[src/rtl/jtkicker_snd_pkg.sv]
// jtkicker_snd_pkg: shared constants for the sound command channel
package jtkicker_snd_pkg;
  localparam int IRQ_LEVEL = 0;
  localparam int IRQ_PULSE = 1;
  function automatic int lvl_w(input int aw);
    return aw + 1;
  endfunction
endpackage

[src/rtl/jtkicker_sndcmd_mem.sv]
// jtkicker_sndcmd_mem: command storage, one write port and one asynchronous read port
module jtkicker_sndcmd_mem #(
  parameter int DW = 8,
  parameter int AW = 2
) (
  input  logic          clk,
  input  logic          i_we,
  input  logic [AW-1:0] i_wa,
  input  logic [DW-1:0] i_wd,
  input  logic [AW-1:0] i_ra,
  output logic [DW-1:0] o_rd
);
  logic [DW-1:0] r_mem [0:2**AW-1];
  // storage is deliberately left unreset
  always_ff @(posedge clk)
    if (i_we) r_mem[i_wa] <= i_wd;
  assign o_rd = r_mem[i_ra];
endmodule

[src/rtl/jtkicker_sndcmd_fifo.sv]
// jtkicker_sndcmd_fifo: main-to-sound command FIFO with IRQ generation and reply latch
module jtkicker_sndcmd_fifo
  import jtkicker_snd_pkg::*;
#(
  parameter int DW       = 8,
  parameter int AW       = 2,
  parameter int IRQ_MODE = 1
) (
  input  logic                 rst,
  input  logic                 clk,
  input  logic                 m_wr,
  input  logic [DW-1:0]        m_din,
  output logic                 m_full,
  output logic                 m_ovf,
  input  logic                 m_rd,
  output logic [DW-1:0]        m_reply,
  output logic                 m_reply_new,
  input  logic                 s_rd,
  output logic [DW-1:0]        s_dout,
  output logic [lvl_w(AW)-1:0] s_level,
  input  logic                 s_wr,
  input  logic [DW-1:0]        s_din,
  input  logic                 s_flush,
  input  logic                 irq_ack,
  output logic                 int_n
);
  localparam int LW = lvl_w(AW);
  localparam logic [LW-1:0] DEPTH = LW'(1 << AW);
  logic [AW-1:0] r_wr_ptr, r_rd_ptr;
  logic [LW-1:0] r_level, w_level_nx;
  logic          r_srd_l, r_seen, w_pop, w_push, w_drop;
  logic [DW-1:0] w_head;

  jtkicker_sndcmd_mem #(.DW(DW), .AW(AW)) u_mem (
    .clk  (clk),
    .i_we (w_push),
    .i_wa (r_wr_ptr),
    .i_wd (m_din),
    .i_ra (r_rd_ptr),
    .o_rd (w_head)
  );

  // pop on s_rd falling edge; a pop frees the slot for a same-cycle push when full
  always_comb begin
    w_pop      = r_srd_l & ~s_rd & (r_level != '0);
    w_push     = m_wr & ~s_flush & ((r_level != DEPTH) | w_pop);
    w_drop     = m_wr & ~s_flush & ~w_push;
    w_level_nx = s_flush ? '0 : r_level + LW'(w_push) - LW'(w_pop);
  end

  // pointers, level, full/overflow flags
  always_ff @(posedge clk or posedge rst)
    if (rst) begin
      r_srd_l  <= 1'b0;
      r_wr_ptr <= '0;
      r_rd_ptr <= '0;
      r_level  <= '0;
      m_full   <= 1'b0;
      m_ovf    <= 1'b0;
      r_seen   <= 1'b0;
    end else begin
      r_srd_l  <= s_rd;
      r_wr_ptr <= s_flush ? '0 : r_wr_ptr + AW'(w_push);
      r_rd_ptr <= s_flush ? '0 : r_rd_ptr + AW'(w_pop);
      r_level  <= w_level_nx;
      m_full   <= w_level_nx == DEPTH;
      m_ovf    <= ~s_flush & (m_ovf | w_drop);
      r_seen   <= r_seen | w_push;
    end

  // interrupt: level mode follows emptiness, pulse mode is set by push and cleared by ack
  always_ff @(posedge clk or posedge rst)
    if (rst) int_n <= 1'b1;
    else int_n <= IRQ_MODE == IRQ_LEVEL ? w_level_nx == '0
                                        : s_flush | (~w_push & (irq_ack | int_n));

  // reply latch; a write wins over a simultaneous read
  always_ff @(posedge clk or posedge rst)
    if (rst) begin
      m_reply     <= '0;
      m_reply_new <= 1'b0;
    end else begin
      m_reply     <= s_wr ? s_din : m_reply;
      m_reply_new <= s_wr | (m_reply_new & ~m_rd);
    end

  assign s_level = r_level;
  assign s_dout  = r_seen ? w_head : '0;
endmodule
[config.mk]
export PLATFORM = asap7
export DESIGN_NAME = jtkicker_sndcmd_fifo
export DESIGN_NICKNAME = d
export VERILOG_FILES = /design/src/rtl/jtkicker_snd_pkg.sv /design/src/rtl/jtkicker_sndcmd_mem.sv /design/src/rtl/jtkicker_sndcmd_fifo.sv
export SDC_FILE = /design/constraint.sdc
export NUM_CORES = 1
export LEC_CHECK = 0
export ABC_CLOCK_PERIOD_IN_PS = 404
export BUFFER_PORTS_ARGS = -buffer_cell BUFx2_ASAP7_75t_R
export CELL_PAD_IN_SITES_DETAIL_PLACEMENT = 1
export CELL_PAD_IN_SITES_GLOBAL_PLACEMENT = 1
export CORE_MARGIN = 0.75
export CORE_UTILIZATION = 25
export CORNER = TC
export CTS_BUF_LIST = BUFx8_ASAP7_75t_R
export DETAILED_ROUTE_END_ITERATION = 10
export PLACE_DENSITY_LB_ADDON = 0.08
export SLEW_MARGIN = 40
export SYNTH_ARGS = -nofsm -noshare
export SYNTH_HDL_FRONTEND = slang
export SYNTH_SLANG_ARGS = --single-unit
[constraint.sdc]
# times in ps, capacitances in fF
create_clock -name clk -period 404 [get_ports clk]
set_input_delay 80.8 -clock clk [delete_from_list [all_inputs] [get_ports clk]]
set_output_delay 80.8 -clock clk [all_outputs]
set_load 2 [all_outputs]
==> summary.md, run 1 <==
| Metric | Value |
|---|---|
| Power Density | about 13000 mW/mm^2 |
| H-tree Lvls | 2 |
| Status | complete, no violations |
| Clock-pin slew on the worst setup and hold paths | ~19 ps |
| #FFs+latches synth | 53 |
| Root Driver | BUFx8 |
| First-pass GRT wire length | between 1000 and 1500 um |
| Max Cap Violations | 0 |
| Tmin final | 337 ps |
| Setup violations, final | 0 |
| CP Class | reg -> out |
| Placed Cells | 441 |
| Slew Limit Headroom | 0.650 |
| Post-CTS Repair Setup Buffers | 0 |
| Peak supply drop | between 2 and 2.5 mV |
| Critical R2R Launch | s_level[0] |
| Final setup skew | approximately 3 ps |
| Detailed Route WL | roughly 900 um |
| Reg2Reg Setup Slack | slightly above 90 ps |
| Pin count of the biggest net entering global routing | 22 |
| # fillers | ~870 |
| Min-delay worst type | in -> reg |
| Via count | between 2000 and 3000 |
| Final nets | ~380 |
| CTS tree | done |
| PortBufs | 46 |
| Startpoint Class | flip-flop |
| WP data required | 323 ps |
| Mapped Cells | roughly 300 |
| CP max FO | 20 |
| RR Endpoint | m_full |
| Hold worst-path end | r_srd_l |
| Ant diodes | 0 |
| Clock latency at the later pin of the worst-skew pair | between 50 and 60 ps |
| Fin. max-slew vios | 0 |
| Vias in the first global route | between 2000 and 3000 |
| Layout overhead on the synthesized area | 18.5% |
| Floorplan Core Area | approximately 150 sq um |
| DR DRC count | 0 |
| Std-Cell Rows | between 40 and 50 |
| Chip width | 13.9 um |
| Hold Fails Final Rpt | 0 |
| Routed Antenna Nets | 0 |
| Hold depth | 1 |
| CP Data Arrival Time | roughly 260 ps |
| CTS max path bufs | 2 |
| Die height | around 14 um |
| DP HPWL | ~600 um |
| CTS Hold Buffers Added | 0 |
| Worst Tran Pin Value | about 110 ps |
| Via density | between 6 and 7 |
| Share of cells above drive strength 1 | 0.376 |
| Wirelength per Cell | 1.98 um |
| Gr ovfl total | 0 |
| Inserted Clock Buffers | 5 |
| Share of flip-flops with an asynchronous set or reset | 0.396 |
| Pleak | 34.3 nW |
| Post-synth design cell area | 38.3 sq um |
| Syn_area_per_cell | between 0.1 and 0.15 sq um |
| Boundary Pins | 47 |
| Synth warn | 1 |
| Clock sinks | 53 |
| Die area | a little under 200 sq um |
| Post-CTS resize count | 0 |
| Global Route Usage Sum | 0.0596 |
| Iter 0 DRT Violations | 32 |
| Final Non-Filler Cells | 449 |
| TNS Setup | 0 ps |
| Hold path startpoint | s_rd |
| Worst Reg-to-Reg Cells | 7 |
| Register area share after synthesis | 0.451 |
| Synth Flop Type | DFFHQNx1 |
| Initial Utilization | 0.255 |
| RSZ-0062 raised after global routing | false |
| Fmax | approximately 3000 MHz |
| Drt pass-1 iters | 4 |
| Period utilization | 0.833 |
| Setup crit end kind | output pin |
| Final RePlAce weighted congestion | about 0.5 |
| Cell variety after synth | 34 |
cell usage after synthesis (5+ instances only):
cell / instances / area share
NAND2x1: 26 / 0.059
BUFx2: 10 / 0.019
OR3x1: 13 / 0.030
AND3x1: 20 / 0.046
AOI21x1: 9 / 0.027
OA21x2: 25 / 0.067
DFFHQNx1: 32 / 0.24
NOR2x1: 5 / 0.011
AO21x1: 13 / 0.030
AO21x2: 16 / 0.043
OA211x2: 17 / 0.052
BUFx3: 6 / 0.014
INVx1: 51 / 0.058
DFFASRHQNx1: 21 / 0.21
metrics by stage:
stage	instance area (sq um)	hold WS (ps)	setup WS (ps)	power [W]	utilization
6_report	45.4	31.8	67.3	0.000577	0.302
5_1_grt	45.4	29.4	58.0	0.000602	0.302
2_1_floorplan	39.2	57.6	71.2	0.000445	-
3_5_place_dp	44.4	65.0	46.2	0.000487	0.295
4_1_cts	45.4	30.1	67.5	0.000585	0.302
3_3_place_gp	44.4	65.2	47.1	0.000487	0.295
logic make-up (layout without fill, tap and decap cells):
kind of cell             after synthesis  count (layout)  share of synthesized area
AO/OA/AOI/OAI                         85              85                      0.236
XOR/XNOR                               3               3                     0.0126
adder cells (fa/ha/maj)                1               1                    0.00533
buffers and inverters                 73             117                      0.105
flip-flops                            53              53                      0.451
other                                  1              21                    0.00114
AND/OR/NAND/NOR                       79              79                      0.189
per-layer routing:
metal / global-route usage / vias to the layer above / wire length [um]
M7: 0 / - / 0
M6: 0 / 0 / 0
M5: 0.0185 / 0 / 29
M4: 0.0200 / 36 / 41
M3: 0.118 / 88 / 428
M2: 0.134 / 1513 / 389
M1: - / 1065 / -
area by class of cell:
type	count	area (sq um)	share of cell area
clock buffers	5	0.875	0.0193
clock inverters	3	0.175	0.00385
inverters	55	2.51	0.0552
multi-input cells	168	17.0	0.374
flip-flops and latches	53	17.3	0.381
well taps	90	2.62	0.0578
tie cells	21	0.919	0.0202
repair buffers	54	4.05	0.0892
how the worst max path moves through the flow:
stage,slack [ps],cells past startpoint,start,end
3_5_place_dp,46,9,s_flush,m_full
2_1_floorplan,71,9,s_flush,m_full
6_report,67,5,r_rd_ptr[1],s_dout[0]
3_3_place_gp,47,9,s_flush,m_full
5_1_grt,58,5,r_rd_ptr[1],s_dout[0]
4_1_cts,68,5,r_rd_ptr[1],s_dout[1]
where the power goes:
| part | switching (W) | internal, W | total, W |
|---|---|---|---|
| clock network | 0.0000526 | 0.0000444 | 0.0000969 |
| registers | 0.0000290 | 0.000231 | 0.000260 |
| logic | 0.000104 | 0.000116 | 0.000220 |
| total | 0.000186 | 0.000391 | 0.000577 |
critical path, cell delays in order, from the launching register on:
cell,delay [ps]
DFFASRHQNx1,60
BUFx3,40
NAND2x1,14
OA211x2,37
OA21x2,24
BUFx2,21
cell usage in the layout, fill, tap and decap left out, types with 2 or more instances in the layout:
cell type,netlist,final
OA211x2,17,17
AND2x2,3,3
BUFx8,0,5
OR3x1,13,13
INVx1,51,51
AOI21x1,9,9
DFFASRHQNx1,21,21
TIEHIx1,1,21
NAND2x2,2,2
AND3x1,20,20
OAI21x1,2,2
OR4x1,3,3
OA21x2,25,25
AO21x2,16,16
AND4x1,4,4
NOR2x1,5,5
BUFx3,6,8
XNOR2x2,2,2
NAND2x1,26,26
BUFx2,10,46
DFFHQNx1,32,32
INVx2,2,5
AO21x1,13,13
flip-flops by register name (all words and copies together), names as in the netlist, 2 cells and up:
name         cells
u_mem.r_mem     32
r_wr_ptr         2
m_reply          8
s_level          3
r_rd_ptr         2
Power figures use the tool's default switching activity.
==> run 2: changes to the inputs <==
- ABC_CLOCK_PERIOD_IN_PS: 404 -> 349
- clock period: 404 -> 349 ps (I/O delays scaled with it)
==> run 2 against run 1 <==
  * Critical path depth did not move
  * Highest routed layer unchanged
  * First-iteration DRC count shrank 28%
  * Global-route usage about the same
  * Largest cell class unchanged
==> summary.md, run 2 (synthesis results as in run 1) <==
| Metric | Value |
|---|---|
| Worst hold slack | 21.3 ps (-10.5 ps) |
| Top reg by flops | u_mem.r_mem |
| Peak supply drop | 2.31 mV (+9.7%) |
| Fmax | ~3000 MHz |
| Via density | 6.07 (+0.88%) |
| Worst Tran Pin Value | 106 ps (-5.67 ps) |
| DP HPWL | 606 um (+0.83%) |
| Detailed Route WL | 885 um (-0.34%) |
| Area post-placement | 44.5 sq um (+0.39%) |
| Iter 0 DRT Violations | 23 (-28%) |
| First-pass GRT wire length | 1390 um (+0.65%) |
| CP Class | reg -> out |
| Hold depth | 1 (unchanged) |
| Initial Utilization | 0.255 (unchanged) |
| Worst Reg-to-Reg Cells | 7 (unchanged) |
| Final setup skew | 2.91 ps (-0.173 ps) |
| Fin. max-slew vios | 0 (unchanged) |
| Chip width | 13.9 um (unchanged) |
| Hold worst-path end | r_srd_l |
| Gr ovfl total | 0 (unchanged) |
| Setup violations, final | 0 (unchanged) |
| Drt pass-1 iters | 2 (-2) |
| Vias in the first global route | 2673 (-0.48%) |
| Ant diodes | 0 (unchanged) |
| Routed Antenna Nets | 0 (unchanged) |
| Die height | 13.9 um (unchanged) |
| CP max FO | 33 (+65%) |
| M4 WL | 44 um (+7.3%) |
| # fillers | 860 (-1.0%) |
| Max reg flops | 32 (unchanged) |
| Floorplan Core Area | 150 sq um (unchanged) |
| Pin count of the biggest net entering global routing | 34 (+55%) |
| Global Route Usage Sum | 0.0591 (-0.000494) |
| CTS max path bufs | 2 (unchanged) |
| Post-CTS Repair Setup Buffers | 0 (unchanged) |
| Max Cap Violations | 0 (unchanged) |
| Worst path slowest cell | BUFx3 |
| Std-Cell Rows | 45 (unchanged) |
| Critical R2R Launch | s_level[2] |
| Pleak | 34.4 nW (+0.23%) |
| Status | complete, no violations |
| Most common cell after layout, fill and taps aside | INVx1 |
| DR DRC count | 0 (unchanged) |
| Commonest cells after routing, fill and taps aside | INVx1, BUFx2, DFFHQNx1 |
| Layout overhead on the synthesized area | 18.9% |
| CTS tree | done |
| Clock latency at the later pin of the worst-skew pair | 51 ps (about the same) |
| Min-delay worst type | in -> reg |
| M2 wire length | 401 um (+3.1%) |
| Final RePlAce weighted congestion | 0.507 (+0.75%) |
| Inserted Clock Buffers | 5 (unchanged) |
| M3 WL | 409 um (-4.4%) |
| WP data required | 279 ps (-44 ps) |
| Boundary Pins | 47 (unchanged) |
| CP Data Arrival Time | 266 ps (+10 ps) |
| Share of cells above drive strength 1 | 0.374 (-0.00208) |
| Via count | 2738 (+1.3%) |
| RSZ-0062 raised after global routing | false |
| Hold Fails Final Rpt | 0 (unchanged) |
| PortBufs | 46 (unchanged) |
| Power Density | 14600 mW/mm^2 (+15%) |
| Design area | 45.6 sq um (+0.32%) |
| Post-CTS resize count | 0 (unchanged) |
| CTS Hold Buffers Added | 0 (unchanged) |
| Tmin final | between 300 and 400 ps |
| Hold path startpoint | s_rd |
| Reg2Reg Setup Slack | 57 ps (-35 ps) |
| TNS Setup | 0 ps (unchanged) |
| Max incr delay on CP | 55 ps (-5 ps) |
| RR Endpoint | m_full |
| Setup crit end kind | output pin |
| Critical path cell sequence | BUFx3 -> NAND2x1 -> OA211x2 -> OA21x2 -> BUFx2 |
| Startpoint Class | flip-flop |
| Clock-pin slew on the worst setup and hold paths | 19 ps (about the same) |
| Slew Limit Headroom | 0.668 (+0.0177) |
| H-tree Lvls | 2 (unchanged) |
| Period utilization | 0.961 |
| Wirelength per Cell | 1.96 um (-0.78%) |
| Die area | 193 sq um (unchanged) |
| Final nets | 385 (+0.52%) |
| Root Driver | BUFx8 |
| Clock sinks | 53 (unchanged) |
## run 2: changes by cell type in the layout (fill, tap and decap cells not counted), sizes merged
cell  delta
BUF      +2
## run 2: routing by layer
layer / vias up / global-route usage / share of wire
M3: 91 / 0.113 / 0.46
M1: 1070 / - / -
M5: 0 / 0.0194 / 0.033
M2: 1540 / 0.137 / 0.45
M7: - / 0 / 0
M6: 0 / 0 / 0
M4: 37 / 0.0202 / 0.050
## run 2: worst max-delay path by stage
stage / end / slack (ps) / from / cells after the start
2_1_floorplan: m_full / 27 / s_flush / 9
3_3_place_gp: m_full / 23 / s_flush / 9
3_5_place_dp: m_full / 22 / s_flush / 9
4_1_cts: s_dout[6] / 13 / r_rd_ptr[1] / 5
5_1_grt: s_dout[2] / 3 / r_rd_ptr[1] / 5
6_report: s_dout[4] / 14 / r_rd_ptr[1] / 5
## run 2: area by class of cell
| cell class | count | area, sq um | area share |
|---|---|---|---|
| tie cells | 21 | 0.919 | 0.0202 |
| multi-input cells | 168 | 17.0 | 0.372 |
| inverters | 55 | 2.51 | 0.0550 |
| repair buffers | 56 | 4.23 | 0.0928 |
| clock inverters | 3 | 0.146 | 0.00320 |
| well taps | 90 | 2.62 | 0.0576 |
| clock buffers | 5 | 0.875 | 0.0192 |
| flip-flops and latches | 53 | 17.3 | 0.380 |
## run 2: metrics by stage
stage | setup slack [ps] | utilization | instances | total power, W
2_1_floorplan | 27.2 | - | 315 | 0.000515
3_3_place_gp | 22.6 | 0.296 | 443 | 0.000565
3_5_place_dp | 22.2 | 0.296 | 443 | 0.000565
4_1_cts | 12.7 | 0.303 | 451 | 0.000675
5_1_grt | 2.64 | 0.303 | 451 | 0.000696
6_report | 13.6 | 0.303 | 451 | 0.000667
## run 2: worst max-delay path: cells and delay by family (launching register included)
family	cells	cell delay [ps]
AOI/OAI and AO/OA	2	61
buffers and inverters	2	77
DFF	1	55
and+or+nand+nor	1	16
## run 2: power breakdown
part           switching (W)  internal, W  total [W]
Combinational       0.000122     0.000135   0.000257
Clock              0.0000593    0.0000510   0.000110
Sequential         0.0000323     0.000267   0.000300
Total               0.000214     0.000453   0.000667
==> run 3: changes to the inputs <==
- ABC_AREA: default -> 1
- PLACE_DENSITY_LB_ADDON: 0.08 -> 0.1
==> run 3 against run 2 <==
  * Sequential power down 9.0%
  * Flip-flop and latch count stayed put
  * Design area shrank 1.7%
  * Hold slack better by 2.2 ps
  * Global-route usage shrank 0.56 points
  * Synthesized cell count down 6.1%
  * Critical path type is now reg -> reg
  * Critical endpoint is now m_full
  * Largest power group unchanged
==> summary.md, run 3 <==
| Metric | Value |
|---|---|
| CTS tree | done |
| Commonest cells after routing, fill and taps aside | AO21x1, INVx1, BUFx2 |
| CTS max path bufs | 2 (unchanged) |
| CP Class | reg -> reg |
| Routed Antenna Nets | 0 (unchanged) |
| WP data required | 384 ps (+104 ps) |
| Drt pass-1 iters | 3 (+1) |
| # fillers | 825 (-4.1%) |
| Ranking of synthesized cells by area | DFFHQNx1, DFFASRHQNx1, AO21x1, OAI21x1, INVx1 |
| Fin. max-slew vios | 0 (unchanged) |
| Clock-pin slew on the worst setup and hold paths | 19 ps (about the same) |
| Boundary Pins | 47 (unchanged) |
| Final RePlAce weighted congestion | 0.514 (+1.3%) |
| Worst Tran Pin Value | 141 ps (+34.9 ps) |
| Iter 0 DRT Violations | 38 (+65%) |
| Via density | 5.63 (-7.2%) |
| Chip width | 13.7 um (-1.1%) |
| RSZ-0062 raised after global routing | false |
| Hold Fails Final Rpt | 0 (unchanged) |
| Worst hold slack | 23.6 ps (+2.24 ps) |
| Setup crit end kind | flip-flop |
| Std-Cell Rows | 45 (unchanged) |
| Register area share after synthesis | 0.463 (+0.0118) |
| Share of cells above drive strength 1 | 0.240 (-0.134) |
| Power Density | 13700 mW/mm^2 (-6.6%) |
| Clock sinks | 53 (unchanged) |
| Peak supply drop | 2.18 mV (-5.5%) |
| Fmax | 3090 MHz (+3.7%) |
| Share of the synthesized area in the top cell type | 0.250 (+0.00637) |
| Cell variety after synth | 26 (-24%) |
| First-pass GRT wire length | 1240 um (-11%) |
| Mapped Cells | 277 (-6.1%) |
| Pleak | 32.7 nW (-4.9%) |
| Syn_area_per_cell | 0.135 sq um (+3.8%) |
| Die area | 188 sq um (-2.3%) |
| Final nets | 374 (-2.9%) |
| DR DRC count | 0 (unchanged) |
| Min-delay worst type | in -> reg |
| Die height | 13.7 um (-1.1%) |
| Count leader, synth | AO21x1 |
| Worst path slowest cell | DFFASRHQNx1 |
| Layout overhead on the synthesized area | 19.9% |
| Inserted Clock Buffers | 5 (unchanged) |
| Share of flip-flops with an asynchronous set or reset | 0.396 (unchanged) |
| TNS Setup | 0 ps (unchanged) |
| CP max FO | 3 (-91%) |
| #FFs+latches synth | 53 (unchanged) |
| Top reg by flops | u_mem.r_mem |
| Critical path cell sequence | NAND2x1 -> OAI21x1 -> INVx1 -> NOR2x1 -> OAI21x1 -> INVx1 -> FAx1 -> XNOR2x2 -> NOR2x1 -> NAND2x1 -> AOI21x1 |
| CP Data Arrival Time | 358 ps (+93 ps) |
| Post-synth top area cell | DFFHQNx1 |
| Commonest cells post-synth | AO21x1, INVx1, OAI21x1 |
| Gr ovfl total | 0 (unchanged) |
| Synth warn | 1 (unchanged) |
| PortBufs | 46 (unchanged) |
| Global Route Usage Sum | 0.0535 (-0.00561) |
| Wirelength per Cell | 1.75 um (-11%) |
| Max Cap Violations | 0 (unchanged) |
| Vias in the first global route | 2479 (-7.3%) |
| Post-synth design cell area | 37.4 sq um (-2.5%) |
| Status | complete, no violations |
| Pin count of the biggest net entering global routing | 18 (-47%) |
| Max incr delay on CP | 65 ps (+10 ps) |
| CTS Hold Buffers Added | 0 (unchanged) |
| DP HPWL | 544 um (-10%) |
| Via count | 2479 (-9.5%) |
| Final setup skew | 2.54 ps (-0.369 ps) |
| Startpoint Class | flip-flop |
| Detailed Route WL | 772 um (-13%) |
| Initial Utilization | 0.252 (-0.00320) |
| Slew Limit Headroom | 0.559 (-0.109) |
| Period utilization | 0.927 (-0.0339) |
| Max reg flops | 32 (unchanged) |
| End-of-flow core utilization | 0.302 (-0.00109) |
| Tmin final | 324 ps (-11.8 ps) |
| Synth Flop Type | DFFHQNx1 |
| Floorplan Core Area | 148 sq um (-1.3%) |
| Clock latency at the later pin of the worst-skew pair | 50 ps (about the same) |
| Ant diodes | 0 (unchanged) |
| Setup violations, final | 0 (unchanged) |
| Most common cell after layout, fill and taps aside | AO21x1 |
| Root Driver | BUFx8 |
| H-tree Lvls | 2 (unchanged) |
-- run 3: cell types whose count changed after synthesis, moves of 5 or more --
| cell | change |
|---|---|
| NAND2x1 | -6 |
| BUFx3 | -5 |
| AO21x1 | +44 |
| AO21x2 | -16 |
| OR3x1 | -10 |
| OA211x2 | -17 |
| AND3x1 | -17 |
| OA21x2 | -24 |
| OAI21x1 | +34 |
| NOR2x1 | +9 |
-- run 3: layout make-up --
cell class,instances,area [sq um],area share
flip-flops and latches,53,17.3,0.386
multi-input cells,159,16.1,0.359
repair buffers,59,4.49,0.100
well taps,90,2.62,0.0586
inverters,50,2.33,0.0521
tie cells,21,0.919,0.0205
clock buffers,5,0.875,0.0195
clock inverters,3,0.204,0.00456
-- run 3: logic make-up (layout without fill, tap and decap cells) --
logic type      count (synthesis)  after routing  share of synthesized area
flops                          53             53                      0.463
xor+xnor                        3              3                     0.0129
buf+inv                        64            117                      0.106
other cells                     1             21                    0.00117
compound gates                106            106                      0.286
simple gates                   49             49                      0.126
fa+ha+maj                       1              1                    0.00546
-- run 3: critical path, delay by kind of cell, from the launching register on --
family,cells,cell delay [ps]
fa+ha+maj,1,26
xor+xnor,1,42
buf+inv,2,41
flops,1,65
simple gates,4,75
compound gates,3,57
-- run 3: layer usage --
metal,part of all wire,global-route usage,wire length (um)
M2,0.43,0.117,333
M3,0.48,0.103,373
M4,0.038,0.0155,29
M5,0.045,0.0258,35
M6,0,0,0
M7,0,0,0
-- run 3: repair_timing --
item / in CTS / in global routing
setup buffers: 0 / 1
gates resized for setup: 1 / 0
setup endpoints to repair: 2 / 1
-- run 3: through the flow --
step                      instance area [sq um]  worst slack [ps]  cells  power (W)
after global routing                       44.8              7.69    440   0.000641
after CTS                                  44.7              13.7    439   0.000620
final                                      44.8              25.4    440   0.000612
after detailed placement                   43.6              2.62    431   0.000507
after floorplan                            38.2              17.5    297   0.000462
after global placement                     43.6              7.50    431   0.000505
-- run 3: path summary, 6_finish.rpt --
kind                                   start                 to  slack, ps  cells after the start
setup / recovery                  s_level[0]             m_full         25                     11
hold / removal                          s_rd            r_srd_l         24                      1
setup reg to reg                  s_level[0]             m_full         25                     11
max in group asynchronous                rst         m_reply[7]        221                      3
hold reg to reg            u_mem.r_mem[3][4]  u_mem.r_mem[3][4]         63                      2
min in group asynchronous                rst             m_full         50                      2
-- run 3: power by group --
group          switching, W  total [W]  internal [W]
registers         0.0000273   0.000273      0.000246
logic              0.000118   0.000225      0.000107
clock network     0.0000621   0.000114     0.0000520
total              0.000207   0.000612      0.000405
